## config.mk

```make
export PLATFORM = ihp-sg13g2
export DESIGN_NAME = rf_write_arbiter_flat
export DESIGN_NICKNAME = d
export VERILOG_FILES = /design/src/rtl/rf_arb_pkg.sv /design/src/rtl/rf_write_arbiter_if.sv /design/src/rtl/rf_arb_fifo.sv /design/src/rtl/rf_write_arbiter.sv /design/src/flat_wrapper.sv
export SDC_FILE = /design/constraint.sdc
export NUM_CORES = 1
export LEC_CHECK = 0
export BUFFER_PORTS_ARGS = -buffer_cell sg13g2_buf_4
export CAP_MARGIN = 20
export CORE_UTILIZATION = 40
export DETAILED_ROUTE_END_ITERATION = 6
export GPL_ROUTABILITY_DRIVEN = 0
export GPL_TIMING_DRIVEN = 1
export SYNTH_ARGS = -nofsm -noshare
export SYNTH_HDL_FRONTEND = slang
export SYNTH_HIERARCHICAL = 1
export SYNTH_SLANG_ARGS = --single-unit
```

## constraint.sdc

```tcl
create_clock -name clk -period 3.2 [get_ports clk]
set_input_delay 0.16 -clock clk [delete_from_list [all_inputs] [get_ports clk]]
set_output_delay 0.16 -clock clk [all_outputs]
set_load 0.02 [all_outputs]
```

## src/rtl/rf_arb_pkg.sv

```systemverilog
// Shared types and constants for the register-file write arbiter.
//   DEF_DATA_W / DEF_ADDR_W : default data and register-address widths
//   JAL_REG                 : link register written by jump-and-link
//   md_entry_t              : one buffered multiply/divide result
//   arb_state_t             : starvation-control state
package rf_arb_pkg;

  localparam int DEF_DATA_W = 32;
  localparam int DEF_ADDR_W = 5;

  localparam logic [DEF_ADDR_W-1:0] JAL_REG = 5'd31;

  // live=0 marks an entry that must be popped without writing
  // (destination r0, or overwritten by a younger WB write).
  typedef struct packed {
    logic                  live;
    logic [DEF_ADDR_W-1:0] dst;
    logic [DEF_DATA_W-1:0] data;
  } md_entry_t;

  typedef enum logic [1:0] {
    IDLE     = 2'd0,
    BUFFERED = 2'd1,
    STARVED  = 2'd2
  } arb_state_t;

endpackage

```

## src/rtl/rf_write_arbiter_if.sv

```systemverilog
// Bundle of the arbiter's request, handshake and register-file signals.
//   master : pipeline side (drives WB/MD requests and decode sources)
//   slave  : arbiter side (drives md_ready, hazards, stall and RF write port)
interface rf_write_arbiter_if
  import rf_arb_pkg::*;
#(
  parameter int DATA_W = DEF_DATA_W,
  parameter int ADDR_W = DEF_ADDR_W
);

  logic              wb_valid;
  logic              wb_jal;
  logic [ADDR_W-1:0] wb_dst;
  logic [DATA_W-1:0] wb_data;
  logic              md_valid;
  logic              md_ready;
  logic [ADDR_W-1:0] md_dst;
  logic [DATA_W-1:0] md_data;
  logic [ADDR_W-1:0] id_rs;
  logic [ADDR_W-1:0] id_rt;
  logic              raw_hazard;
  logic              stall_req;
  logic              rf_we;
  logic [ADDR_W-1:0] rf_waddr;
  logic [DATA_W-1:0] rf_wdata;

  modport master (
    output wb_valid, wb_jal, wb_dst, wb_data,
    output md_valid, md_dst, md_data,
    output id_rs, id_rt,
    input  md_ready, raw_hazard, stall_req,
    input  rf_we, rf_waddr, rf_wdata
  );

  modport slave (
    input  wb_valid, wb_jal, wb_dst, wb_data,
    input  md_valid, md_dst, md_data,
    input  id_rs, id_rt,
    output md_ready, raw_hazard, stall_req,
    output rf_we, rf_waddr, rf_wdata
  );

endinterface

```

## src/rtl/rf_arb_fifo.sv

```systemverilog
// In-order buffer for multiply/divide results awaiting the write port.
//   clk, rst_n          : clock, synchronous active-low reset
//   push, push_entry    : append an entry at the tail
//   pop                 : drop the head entry
//   kill_en, kill_addr  : clear the live bit of every entry whose dst matches
//   head, count         : head entry and occupancy
//   live_view, dst_view : per-slot live bits and destinations for hazard compare
module rf_arb_fifo
  import rf_arb_pkg::*;
#(
  parameter int DEPTH = 2
) (
  input  logic                                clk,
  input  logic                                rst_n,
  input  logic                                push,
  input  md_entry_t                           push_entry,
  input  logic                                pop,
  input  logic                                kill_en,
  input  logic [DEF_ADDR_W-1:0]               kill_addr,
  output md_entry_t                           head,
  output logic [$clog2(DEPTH):0]              count,
  output logic [DEPTH-1:0]                    live_view,
  output logic [DEPTH-1:0][DEF_ADDR_W-1:0]    dst_view
);

  localparam int PTR_W = $clog2(DEPTH);
  localparam int CNT_W = PTR_W + 1;

  md_entry_t        mem [DEPTH];
  logic [PTR_W-1:0] rd_ptr;
  logic [PTR_W-1:0] wr_ptr;

  // Popped slots have their live bit cleared so that live_view only ever
  // reports occupied slots. Order below: kill, then pop clear, then push.
  always_ff @(posedge clk) begin
    if (!rst_n) begin
      rd_ptr <= '0;
      wr_ptr <= '0;
      count  <= '0;
      for (int i = 0; i < DEPTH; i++) mem[i] <= '0;
    end else begin
      for (int i = 0; i < DEPTH; i++) begin
        if (kill_en && (mem[i].dst == kill_addr)) mem[i].live <= 1'b0;
      end
      if (pop) begin
        mem[rd_ptr].live <= 1'b0;
        rd_ptr           <= rd_ptr + PTR_W'(1);
      end
      if (push) begin
        mem[wr_ptr] <= push_entry;
        wr_ptr      <= wr_ptr + PTR_W'(1);
      end
      count <= count + CNT_W'(push) - CNT_W'(pop);
    end
  end

  assign head = mem[rd_ptr];

  always_comb begin
    live_view = '0;
    dst_view  = '0;
    for (int i = 0; i < DEPTH; i++) begin
      live_view[i] = mem[i].live;
      dst_view[i]  = mem[i].dst;
    end
  end

endmodule

```

## src/rtl/rf_write_arbiter.sv

```systemverilog
// Arbitrates the register file's single write port between the WB stage
// (always first) and buffered multiply/divide results, with WAW kill,
// RAW hazard detection for decode and a starvation stall request.
//   clk, rst_n : clock, synchronous active-low reset
//   bus        : slave side of rf_write_arbiter_if (requests, hazards, RF port)
//
// state    | meaning
// IDLE     | MD buffer empty
// BUFFERED | buffer holds entries, head age counting
// STARVED  | live head waited too long; stall_req asserted until it pops
module rf_write_arbiter
  import rf_arb_pkg::*;
#(
  parameter int DATA_W       = DEF_DATA_W,
  parameter int ADDR_W       = DEF_ADDR_W,
  parameter int DEPTH        = 2,
  parameter int STARVE_LIMIT = 4
) (
  input  logic              clk,
  input  logic              rst_n,
  rf_write_arbiter_if.slave bus
);

  localparam int CNT_W = $clog2(DEPTH) + 1;
  localparam int AGE_W = $clog2(STARVE_LIMIT) + 1;

  arb_state_t                   state, state_next;
  logic [AGE_W-1:0]             age, age_next;
  logic [CNT_W-1:0]             count, count_next;
  md_entry_t                    head, push_entry;
  logic [DEPTH-1:0]             live_view;
  logic [DEPTH-1:0][ADDR_W-1:0] dst_view;

  logic [ADDR_W-1:0] wb_dst_eff;
  logic              wb_req, md_ready, md_acc, buf_nonempty;
  logic              sel_head, bypass, pop, push;
  logic              rf_we_q;
  logic [ADDR_W-1:0] rf_waddr_q;
  logic [DATA_W-1:0] rf_wdata_q;

  assign wb_dst_eff   = bus.wb_jal ? JAL_REG : bus.wb_dst;
  assign wb_req       = bus.wb_valid && (wb_dst_eff != '0);
  assign md_ready     = rst_n && (count < CNT_W'(DEPTH));
  assign md_acc       = bus.md_valid && md_ready;
  assign buf_nonempty = (count != '0);
  assign sel_head     = !wb_req && buf_nonempty && head.live;
  assign bypass       = !wb_req && !buf_nonempty && md_acc;
  // A dead head leaves even while WB owns the port.
  assign pop          = buf_nonempty && (!head.live || !wb_req);
  assign push         = md_acc && !bypass;

  // An entry born under a same-cycle WB write to the same register is
  // already stale, as is anything targeting r0.
  always_comb begin
    push_entry      = '0;
    push_entry.live = (bus.md_dst != '0) && !(wb_req && (bus.md_dst == wb_dst_eff));
    push_entry.dst  = bus.md_dst;
    push_entry.data = bus.md_data;
  end

  rf_arb_fifo #(.DEPTH(DEPTH)) u_fifo (
    .clk        (clk),
    .rst_n      (rst_n),
    .push       (push),
    .push_entry (push_entry),
    .pop        (pop),
    .kill_en    (wb_req),
    .kill_addr  (wb_dst_eff),
    .head       (head),
    .count      (count),
    .live_view  (live_view),
    .dst_view   (dst_view)
  );

  always_ff @(posedge clk) begin
    if (!rst_n) begin
      rf_we_q    <= 1'b0;
      rf_waddr_q <= '0;
      rf_wdata_q <= '0;
    end else if (wb_req) begin
      rf_we_q    <= 1'b1;
      rf_waddr_q <= wb_dst_eff;
      rf_wdata_q <= bus.wb_data;
    end else if (sel_head) begin
      rf_we_q    <= 1'b1;
      rf_waddr_q <= head.dst;
      rf_wdata_q <= head.data;
    end else if (bypass && (bus.md_dst != '0)) begin
      rf_we_q    <= 1'b1;
      rf_waddr_q <= bus.md_dst;
      rf_wdata_q <= bus.md_data;
    end else begin
      rf_we_q    <= 1'b0;
    end
  end

  // State register
  always_ff @(posedge clk) begin
    if (!rst_n) begin
      state <= IDLE;
      age   <= '0;
    end else begin
      state <= state_next;
      age   <= age_next;
    end
  end

  // Next state. In BUFFERED a non-popping cycle always means a live head
  // is waiting, because dead heads pop unconditionally.
  always_comb begin
    count_next = count + CNT_W'(push) - CNT_W'(pop);
    state_next = state;
    age_next   = age;
    unique case (state)
      IDLE: begin
        if (push) state_next = BUFFERED;
      end
      BUFFERED: begin
        if (count_next == '0) begin
          state_next = IDLE;
          age_next   = '0;
        end else if (pop) begin
          age_next   = '0;
        end else if (age == AGE_W'(STARVE_LIMIT - 1)) begin
          state_next = STARVED;
        end else begin
          age_next   = age + AGE_W'(1);
        end
      end
      STARVED: begin
        if (pop) begin
          state_next = (count_next != '0) ? BUFFERED : IDLE;
          age_next   = '0;
        end
      end
      default: begin
        state_next = IDLE;
        age_next   = '0;
      end
    endcase
  end

  // Outputs
  always_comb begin
    logic rs_hit, rt_hit;
    rs_hit = 1'b0;
    rt_hit = 1'b0;
    for (int i = 0; i < DEPTH; i++) begin
      if (live_view[i] && (dst_view[i] == bus.id_rs)) rs_hit = 1'b1;
      if (live_view[i] && (dst_view[i] == bus.id_rt)) rt_hit = 1'b1;
    end
    if (rf_we_q && (rf_waddr_q == bus.id_rs)) rs_hit = 1'b1;
    if (rf_we_q && (rf_waddr_q == bus.id_rt)) rt_hit = 1'b1;
    bus.raw_hazard = ((bus.id_rs != '0) && rs_hit) || ((bus.id_rt != '0) && rt_hit);
    bus.stall_req  = (state == STARVED);
    bus.md_ready   = md_ready;
    bus.rf_we      = rf_we_q;
    bus.rf_waddr   = rf_waddr_q;
    bus.rf_wdata   = rf_wdata_q;
  end

endmodule
```

## src/flat_wrapper.sv

```systemverilog
// flat-port wrapper written by rule: the top's interface ports become plain ports
module rf_write_arbiter_flat import rf_arb_pkg::*;
#(
  parameter int DATA_W       = DEF_DATA_W,
  parameter int ADDR_W       = DEF_ADDR_W,
  parameter int DEPTH        = 2,
  parameter int STARVE_LIMIT = 4
)
  (clk, rst_n, bus_wb_valid, bus_wb_jal, bus_wb_dst, bus_wb_data, bus_md_valid, bus_md_dst, bus_md_data, bus_id_rs, bus_id_rt, bus_md_ready, bus_raw_hazard, bus_stall_req, bus_rf_we, bus_rf_waddr, bus_rf_wdata);
  rf_write_arbiter_if #(.DATA_W(DATA_W), .ADDR_W(ADDR_W)) bus_i ();
  input  logic clk;
  input  logic rst_n;
  input wire logic [$bits(bus_i.wb_valid)-1:0] bus_wb_valid;
  input wire logic [$bits(bus_i.wb_jal)-1:0] bus_wb_jal;
  input wire logic [$bits(bus_i.wb_dst)-1:0] bus_wb_dst;
  input wire logic [$bits(bus_i.wb_data)-1:0] bus_wb_data;
  input wire logic [$bits(bus_i.md_valid)-1:0] bus_md_valid;
  input wire logic [$bits(bus_i.md_dst)-1:0] bus_md_dst;
  input wire logic [$bits(bus_i.md_data)-1:0] bus_md_data;
  input wire logic [$bits(bus_i.id_rs)-1:0] bus_id_rs;
  input wire logic [$bits(bus_i.id_rt)-1:0] bus_id_rt;
  output wire logic [$bits(bus_i.md_ready)-1:0] bus_md_ready;
  output wire logic [$bits(bus_i.raw_hazard)-1:0] bus_raw_hazard;
  output wire logic [$bits(bus_i.stall_req)-1:0] bus_stall_req;
  output wire logic [$bits(bus_i.rf_we)-1:0] bus_rf_we;
  output wire logic [$bits(bus_i.rf_waddr)-1:0] bus_rf_waddr;
  output wire logic [$bits(bus_i.rf_wdata)-1:0] bus_rf_wdata;
  assign bus_i.wb_valid = bus_wb_valid;
  assign bus_i.wb_jal = bus_wb_jal;
  assign bus_i.wb_dst = bus_wb_dst;
  assign bus_i.wb_data = bus_wb_data;
  assign bus_i.md_valid = bus_md_valid;
  assign bus_i.md_dst = bus_md_dst;
  assign bus_i.md_data = bus_md_data;
  assign bus_i.id_rs = bus_id_rs;
  assign bus_i.id_rt = bus_id_rt;
  assign bus_md_ready = bus_i.md_ready;
  assign bus_raw_hazard = bus_i.raw_hazard;
  assign bus_stall_req = bus_i.stall_req;
  assign bus_rf_we = bus_i.rf_we;
  assign bus_rf_waddr = bus_i.rf_waddr;
  assign bus_rf_wdata = bus_i.rf_wdata;
  rf_write_arbiter #(.DATA_W(DATA_W), .ADDR_W(ADDR_W), .DEPTH(DEPTH), .STARVE_LIMIT(STARVE_LIMIT)) u_core (.clk(clk), .rst_n(rst_n), .bus(bus_i));
endmodule
```

==> results of run 1 <==
area by class of cell:
| type | count | area share |
|---|---|---|
| inverter | 14 | 0.00446 |
| clock inverter | 4 | 0.00119 |
| clock buffer | 49 | 0.0822 |
| tie | 124 | 0.0492 |
| multi-input combinational | 594 | 0.339 |
| sequential | 124 | 0.332 |
| timing repair buffer | 273 | 0.192 |
stage by stage:
step | cells | setup WS, ps | total power (uW) | cell area, sq um
finish | 1182 | 1090 | 5210 | 18300
global route | 1182 | 972 | 5380 | 18300
CTS | 1182 | 1090 | 5220 | 18300
detailed placement | 1064 | 888 | 3090 | 15700
global placement | 1064 | 1070 | 3080 | 15700
floorplan | 929 | 1750 | 2830 | 14000
synth_stat cells (all sizes together), types with 4 or more instances:
cell / count
xnor2: 22
nor3: 5
dfrbpq: 124
nor4: 10
nor2b: 6
a221oi: 6
buf: 73
a22oi: 4
a21oi: 116
o21ai: 48
nand3: 81
mux2: 75
or2: 4
and2: 33
inv: 14
nor2: 15
xor2: 28
nand2b: 8
nand2: 120
sequential cells by signal, indices dropped and copies added (netlist names), named ones only:
register	count
u_core/bus.rf_we	1
u_core/bus.rf_wdata	32
u_core/age	3
u_core/state	2
u_core/bus.rf_waddr	5
u_core/u_fifo/count	2
u_core/u_fifo/mem	76
u_core/u_fifo/rd_ptr	1
u_core/u_fifo/wr_ptr	1
cell families after synthesis:
group                     after synthesis
DFF                                   124
xor gates and xnor gates               50
other                                   2
buffers and inverters                  87
AOI/OAI and AO/OA                     174
muxes                                  75
and+or+nand+nor                       295
report_power, final:
| group | internal (uW) | switching [uW] |
|---|---|---|
| clock network | 1480 | 595 |
| logic | 397 | 399 |
| registers | 2270 | 65.9 |
critical path: stages, from the launching register on:
cell and delay [ps]:
dfrbpq_1 270, mux2_1 270, o21ai_1 250, buf_1 320, buf_1 310, mux2_1 260, and2_1 120, a21oi_1 120
o21ai_1 70
routing by layer:
layer / part of all wire / vias to the layer above / GRT usage
Metal1: - / 3497 / -
Metal2: 0.53 / 3007 / 0.214
Metal3: 0.46 / 86 / 0.147
Metal4: 0.013 / 5 / 0.000653
Metal5: 0.00077 / - / 0
worst max-delay path by stage:
| stage | start | end | slack [ps] | cells after the start |
|---|---|---|---|---|
| finish | register | u_core/bus.rf_wdata[25] | 1090 | 8 |
| global route | register | u_core/bus.rf_wdata[25] | 970 | 8 |
| CTS | register | u_core/bus.rf_wdata[25] | 1090 | 8 |
| detailed placement | bus_wb_dst[3] | u_core/bus.rf_wdata[15] | 890 | 10 |
| global placement | register | u_core/bus.rf_wdata[25] | 1070 | 8 |
| floorplan | register | u_core/bus.rf_waddr[2] | 1750 | 8 |
==> flow_summary.yaml, run 1 <==
logic_synthesis:
  synth_top_area_share: 0.463
  synthCells: 807
  yosys.area.top_type: "dfrbpq_1"
  syn_area_per_cell_sq_um: 16.3
  synth_xor_area_frac: 0.0553
  synthMuxAreaShare: 0.104
  synth-simple-area-share: 0.191
  ys_top_cells_by_area: "dfrbpq_1, mux2_1, a21oi_1"
  synth_seq_cells: 124
  yosysSeqAreaShare: 0.463
  synth-compound-area-share: 0.123
  ys_types: 32
  syn_area_sq_um: 13100
  synth_comb_area_leader: "simple AND/OR/NAND/NOR gates"
  synthFlopType: "dfrbpq_1"
  synth_warnings: 5
global_routing:
  antenna_found_initial: 0
  grt_pass1_vias: 7056
  grt_max_degree: 17
  grt_pass1_wl_um: 48100
  gr-total-overflow: 0
  grt_util_all_layers: 0.0886
route:
  wl_per_cell_um: 26.2
  routed_wl_um: 31000
  drt_first_pass_iters: 4
  wl_metal4_um: 391
  drt_iter0_drc: 289
  drt-metal2-wl_um: 16400
  via_count: 6595
  vias_per_cell: 5.58
  ant_nets: 0
  route.metal3.wl_um: 14200
  post-route-drc-count: 0
timing:
  fin_crit_sh: 0.660
  worst_pin_slew_ps: 513
  rsz0062_at_grt: "no"
  hold_viol: 0
  clock_skew_ps: 16.2
  fmax_mhz: 473
  final-setup-viol-count: 0
  maxSlewHeadroom: 0.795
  period_needed_ps: 2110
  setup_tns_ps: 0
  fin_hold_ws_ps: 31.5
  drv_fanout: 1
  final_max_slew_viol_count: 0
floorplanning:
  die_area_sq_um: 46700
  rows: 47
  ioPinCount: 130
  core_sq_um: 32100
  initial_core_util: 0.410
  num_tap_cells: 0
  die_h_um: 216
  die_w_um: 216
cts:
  clock-sinks: 124
  ctsResizeCount: 0
  insertion_delay_ps: 370
  numCtsBuffers: 49
  clockBufferDepth: 3
  cts_hold_buffers: 65
  htreeDepth: 5
  root_buffer: "buf_8"
  cts_tree: "done"
  post_cts.repair.setup_buffers: 0
  cts.reportedPaths.clkPinSlew_ps: 20
layout:
  multiInputGateArea_sq_um: 6210
  diodes: 0
  final_cell_mix: "buf_4, dfrbpq_1, tiehi"
  ff_latch_area_sq_um: 6070
  fin_util: 0.571
  final_common_cell: "buf_4"
  area_delta_synth_final_pct: 39.3
  final_nets: 1269
  fillCellCount: 1774
  drive_above_1_share: 0.153
min_path:
  hp-start: "bus_wb_data[15]"
  hold_class: "input pin to register"
  holdPathStages: 3
  holdPathEnd: "u_core/bus.rf_wdata[15]"
critical_path:
  crit_fanout: 8
  rr_worst_depth: 8
  crit_type: "register to register"
  worstReg2RegEnd: "u_core/bus.rf_wdata[25]"
  regToRegSetupSlack_ps: 1090
  startpoint_type: "register"
  cp-end-kind: "register"
  crit_required_ps: 3440
  cp_data_arrival_time_ps: 2360
status:
  violations: "fanout limit"
  status: "complete, but fails checks"
place:
  dp_hpwl_um: 23900
  io_buffers: 129
pwr:
  powerDensity_nw_per_um2: 285
  ir_worst_vdd_mv: 3.69
  power_leakage_uw: 0.988
job:
  drv_cap: 0
No activity file was read; power rests on OpenSTA's default activity.
==> run 2, diff against run 1 <==
==> constraint.sdc (replaced) <==
create_clock -name clk -period 1.8 [get_ports clk]
set_input_delay 0.09 -clock clk [delete_from_list [all_inputs] [get_ports clk]]
set_output_delay 0.09 -clock clk [all_outputs]
set_load 0.02 [all_outputs]
==> run 2 against run 1 <==
  * The run still ends with fanout limit unresolved
  * Utilization increased by 0.76 points
  * Fmax increased by 31%
  * Clock-buffer cell count unchanged
  * Cell area increased by 1.3%
  * Clock power increased by 77%
  * Die area unchanged
  * Via count increased by 1.4%
  * Flip-flop and latch count unchanged
  * Combinational power increased by 81%
  * First-iteration DRC count decreased by 4.2%
  * Critical path type unchanged
==> flow_summary.yaml, run 2 (same netlist as run 1, synthesis figures left out) <==
route:
  vias_per_cell: 5.55
  wl_per_cell_um: 25.4
  post-route-drc-count: 0
  route.metal3.wl_um: 13800
  drt_iter0_drc: 277
  routed_wl_um: 30600
  via_count: 6690
  drt_first_pass_iters: 4
  drt-metal2-wl_um: 16100
  ant_nets: 0
  wl_metal4_um: 684
critical_path:
  critical-path-max-stage-delay_ps: 310
  crit_type: "register to register"
  crit_fanout: 8
  cp_data_arrival_time_ps: 1840
  crit_family: "simple AND/OR/NAND/NOR gates"
  cp-end-kind: "register"
  crit_path_top_delay_cell: "a21oi_1"
  crit_chain: "nand3b_1 > a21oi_1 > nor2b_2 > buf_2 > buf_2 > nand2_1 > a21oi_1"
  startpoint_type: "register"
  crit_required_ps: 2040
  worst-path-buf-inv: 2
cts:
  cts.reportedPaths.clkPinSlew_ps: 20
  htreeDepth: 5
  cts_tree: "done"
  root_buffer: "buf_8"
  post_cts.repair.setup_buffers: 0
  clockBufferDepth: 3
  numCtsBuffers: 49
  insertion_delay_ps: 370
  clock-sinks: 124
layout:
  ff_latch_area_sq_um: 6070
  final_common_cell: "buf_4"
  diodes: 0
  area_delta_synth_final_pct: 41.2
  final_cell_mix: "buf_4, dfrbpq_1, tiehi"
  multiInputGateArea_sq_um: 6210
  regMostFlops: "u_core/u_fifo/mem"
  drive_above_1_share: 0.161
  final_nets: 1293
  largest_reg_flops: 76
  fillCellCount: 1727
job:
  drv_cap: 0
pwr:
  ir_worst_vdd_mv: 16.8
  sw_frac_of_total: 0.203
  p_int_uw: 7390
  pwr-share-clk: 0.398
  power_leakage_uw: 0.982
  powerDensity_nw_per_um2: 500
  seqPwrFrac: 0.447
  power_frac_comb: 0.155
  total_power_uw: 9270
  p_switching_uw: 1880
global_routing:
  grt_max_degree: 17
  grt_util_all_layers: 0.0872
  grt_pass1_vias: 6993
  grt_pass1_wl_um: 47800
  antenna_found_initial: 0
  gr-total-overflow: 0
min_path:
  hold_class: "input pin to register"
timing:
  setup_tns_ps: 0
  drv_fanout: 1
  hold_viol: 0
  clock_skew_ps: 3.78
  fmax_mhz: 622
  setup_ws_ps: 191
  maxSlewHeadroom: 0.872
  fin_crit_sh: 0.894
  period_needed_ps: 1610
  final_max_slew_viol_count: 0
  final-setup-viol-count: 0
  rsz0062_at_grt: "no"
  worst_pin_slew_ps: 321
floorplanning:
  core_sq_um: 32100
  die_h_um: 216
  die_area_sq_um: 46700
  ioPinCount: 130
  initial_core_util: 0.410
  die_w_um: 216
  num_tap_cells: 0
  rows: 47
status:
  status: "complete, but fails checks"
  violations: "fanout limit"
place:
  dp_hpwl_um: 23700
  dp_slack_ps: 155
  io_buffers: 129
-- run 2: cell count changes in the layout (fill, tap and decap cells not counted), sizes merged --
cell,previous run,this run
buf,257,276
dlygate4sd3,65,70
-- run 2: through the flow --
| step | hold slack, ps | instance area, sq um | instances | utilization |
|---|---|---|---|---|
| after floorplan | 196 | 14000 | 929 | - |
| after global placement | 271 | 15900 | 1083 | 0.495 |
| after detailed placement | 275 | 15900 | 1083 | 0.495 |
| after CTS | 39.5 | 18500 | 1206 | 0.578 |
| after global routing | 82.2 | 18500 | 1206 | 0.578 |
| final | 63.9 | 18500 | 1206 | 0.578 |
-- run 2: area by class of cell --
| class | instances | share of cell area |
|---|---|---|
| clock buffers | 49 | 0.0811 |
| tie cells | 124 | 0.0485 |
| repair buffers | 297 | 0.202 |
| clock inverters | 4 | 0.00117 |
| flip-flops and latches | 124 | 0.328 |
| multi-input cells | 594 | 0.335 |
| inverters | 14 | 0.00440 |
-- run 2: worst register-to-register path, stage by stage (launching register included) --
cell,delay [ps]
dfrbpq_1,220
nand3b_1,200
a21oi_1,310
nor2b_2,280
buf_2,170
buf_2,140
nand2_1,70
a21oi_1,70
-- run 2: power by group through the flow --
stage / registers [uW] / clock network, uW / logic, uW
floorplan: 4180 / 0 / 844
global placement: 4170 / 0 / 1330
detailed placement: 4170 / 0 / 1340
CTS: 4150 / 3720 / 1440
global route: 4170 / 3870 / 1570
finish: 4150 / 3690 / 1440
-- run 2: final timing paths --
check                                            start                  endpoint  slack [ps]  depth (start not counted)
worst min-delay path                     bus_wb_dst[4]    u_core/bus.rf_waddr[4]          60                          5
worst min register to register  u_core/bus.rf_wdata[3]    u_core/bus.rf_wdata[3]         290                          2
worst max-delay path            u_core/u_fifo/count[1]  u_core/u_fifo/mem[0][15]         190                          7
worst max register to register  u_core/u_fifo/count[1]  u_core/u_fifo/mem[0][15]         190                          7
-- run 2: repair_timing --
| action | 4_1_cts | 5_1_grt |
|---|---|---|
| hold buffers | 70 | 0 |
| endpoints found under the hold margin | 109 | 0 |
| resized for setup | 0 | 0 |
-- run 2: per-layer routing --
metal	vias to the layer above	track usage	share of wire
Metal2	3020	0.211	0.53
Metal3	113	0.143	0.45
Metal5	-	0	0.0011
Metal1	3549	-	-
Metal4	8	0.00215	0.022
==> run 3, diff against run 2 <==
--- a/config.mk
+++ b/config.mk
@@ -11,6 +11,8 @@
 export DETAILED_ROUTE_END_ITERATION = 6
 export GPL_ROUTABILITY_DRIVEN = 0
 export GPL_TIMING_DRIVEN = 1
+export REMOVE_ABC_BUFFERS = 1
+export SLEW_MARGIN = 30
 export SYNTH_ARGS = -nofsm -noshare
 export SYNTH_HDL_FRONTEND = slang
 export SYNTH_HIERARCHICAL = 1
==> run 3 against run 2 <==
  * The flow still finishes with violations (fanout limit)
  * Die area is the same
  * Worst hold slack gained 14 ps
  * Wire length shrank 1.4%
  * Critical path depth shrank 1
  * Flip-flop and latch count is the same
  * Total power grew 0.32%
  * Clock skew grew 1.9 ps
==> flow_summary.yaml, run 3 (same netlist as run 1, synthesis figures left out) <==
status:
  status: "complete, but fails checks"
  violations: "fanout limit"
floorplanning:
  initial_core_util: 0.410
  rows: 47
  num_tap_cells: 0
  die_area_sq_um: 46700
  die_h_um: 216
  core_sq_um: 32100
  ioPinCount: 130
  die_w_um: 216
global_routing:
  gr-total-overflow: 0
  busiest_layer: "Metal2"
  grt_max_degree: 17
  antenna_found_initial: 0
  grt_use_metal3: 0.140
  grt_pass1_vias: 7066
  metal4_usage: 0.000840
  grt_pass1_wl_um: 47300
  globalRoutemetal2Util: 0.211
  grt_util_all_layers: 0.0861
min_path:
  hold_class: "input pin to register"
route:
  drt_iter0_drc: 226
  drt_first_pass_iters: 4
  routed_wl_um: 30200
  wl_per_cell_um: 25.1
  vias_per_cell: 5.56
  wl_metal4_um: 409
  via_count: 6678
  post-route-drc-count: 0
  ant_nets: 0
  drt-metal2-wl_um: 16100
  route.metal3.wl_um: 13700
job:
  drv_cap: 0
layout:
  finalNonFillerCells: 1202
  final_cell_mix: "buf_4, dfrbpq_1, tiehi"
  largest_reg_flops: 76
  drive_above_1_share: 0.164
  final_common_cell: "buf_4"
  area_delta_synth_final_pct: 41.5
  diodes: 0
  multiInputGateArea_sq_um: 6210
  fillCellCount: 1714
  final_nets: 1289
  ff_latch_area_sq_um: 6070
  regMostFlops: "u_core/u_fifo/mem"
cts:
  cts.reportedPaths.clkPinSlew_ps: 20
  numCtsBuffers: 49
  clockBufferDepth: 3
  htreeDepth: 5
  cts_tree: "done"
  insertion_delay_ps: 370
  root_buffer: "buf_8"
  clock-sinks: 124
timing:
  clock_skew_ps: 5.68
  fmax_mhz: 630
  fin_crit_sh: 0.882
  period_needed_ps: 1590
  fin_hold_ws_ps: 77.8
  hold_viol: 0
  maxSlewHeadroom: 0.854
  final_max_slew_viol_count: 0
  drv_fanout: 1
  setup_tns_ps: 0
  rsz0062_at_grt: "no"
  setup_ws_ps: 212
  final-setup-viol-count: 0
  worst_pin_slew_ps: 365
place:
  dp_hpwl_um: 22800
  dp_cells: 1078
  io_buffers: 129
  dp_slack_ps: 107
critical_path:
  cp-end-kind: "register"
  cp_data_arrival_time_ps: 1840
  crit_fanout: 8
  crit_type: "register to register"
  startpoint_type: "register"
  crit_required_ps: 2050
pwr:
  power_leakage_uw: 0.984
  total_power_uw: 9300
  ir_worst_vdd_mv: 10.9
  powerDensity_nw_per_um2: 501
## run 3: cell count changes in the layout (fill, tap and decap cells not counted), sizes merged
cell / change
buf: -5
dlygate4sd3: +1
## run 3: what timing repair did
item,in CTS,in global routing
setup buffers,0,0
gates resized for setup,0,0
hold buffers,71,0
hold endpoints to repair,109,0
## run 3: critical path: stages (launching register included)
cell and delay, ps:
dfrbpq_1 250, mux2_1 250, a221oi_1 350, nand2b_1 220
buf_2 200, buf_8 130, o21ai_1 70
## run 3: path summary, 6_finish.rpt
path,start,to,slack [ps],depth (start not counted)
setup / recovery,register,u_core/bus.rf_wdata[5],210,6
hold / removal,bus_md_valid,u_core/state[0],80,5
setup reg to reg,register,u_core/bus.rf_wdata[5],210,6
hold reg to reg,u_core/bus.rf_wdata[25],u_core/bus.rf_wdata[25],290,2
## run 3: through the flow
step	utilization	instance area, sq um
floorplan	-	13300
global placement	0.496	15900
detailed placement	0.496	15900
CTS	0.580	18600
global route	0.580	18600
finish	0.580	18600
## run 3: area by class of cell
cell class | instances | share of cell area
multi-input cells | 594 | 0.334
flip-flops and latches | 124 | 0.327
repair buffers | 293 | 0.204
clock buffers | 49 | 0.0809
tie cells | 124 | 0.0484
inverters | 14 | 0.00439
clock inverters | 4 | 0.00117
## run 3: layer usage
metal   up-vias  part of all wire
Metal1     3536                 -
Metal2     3063              0.53
Metal3       75              0.45
Metal4        4             0.014
Metal5        -           0.00013
## run 3: power breakdown
part           switching (uW)  internal, uW  total, uW
Combinational             706           742       1450
Sequential                116          4030       4140
Clock                    1070          2640       3710
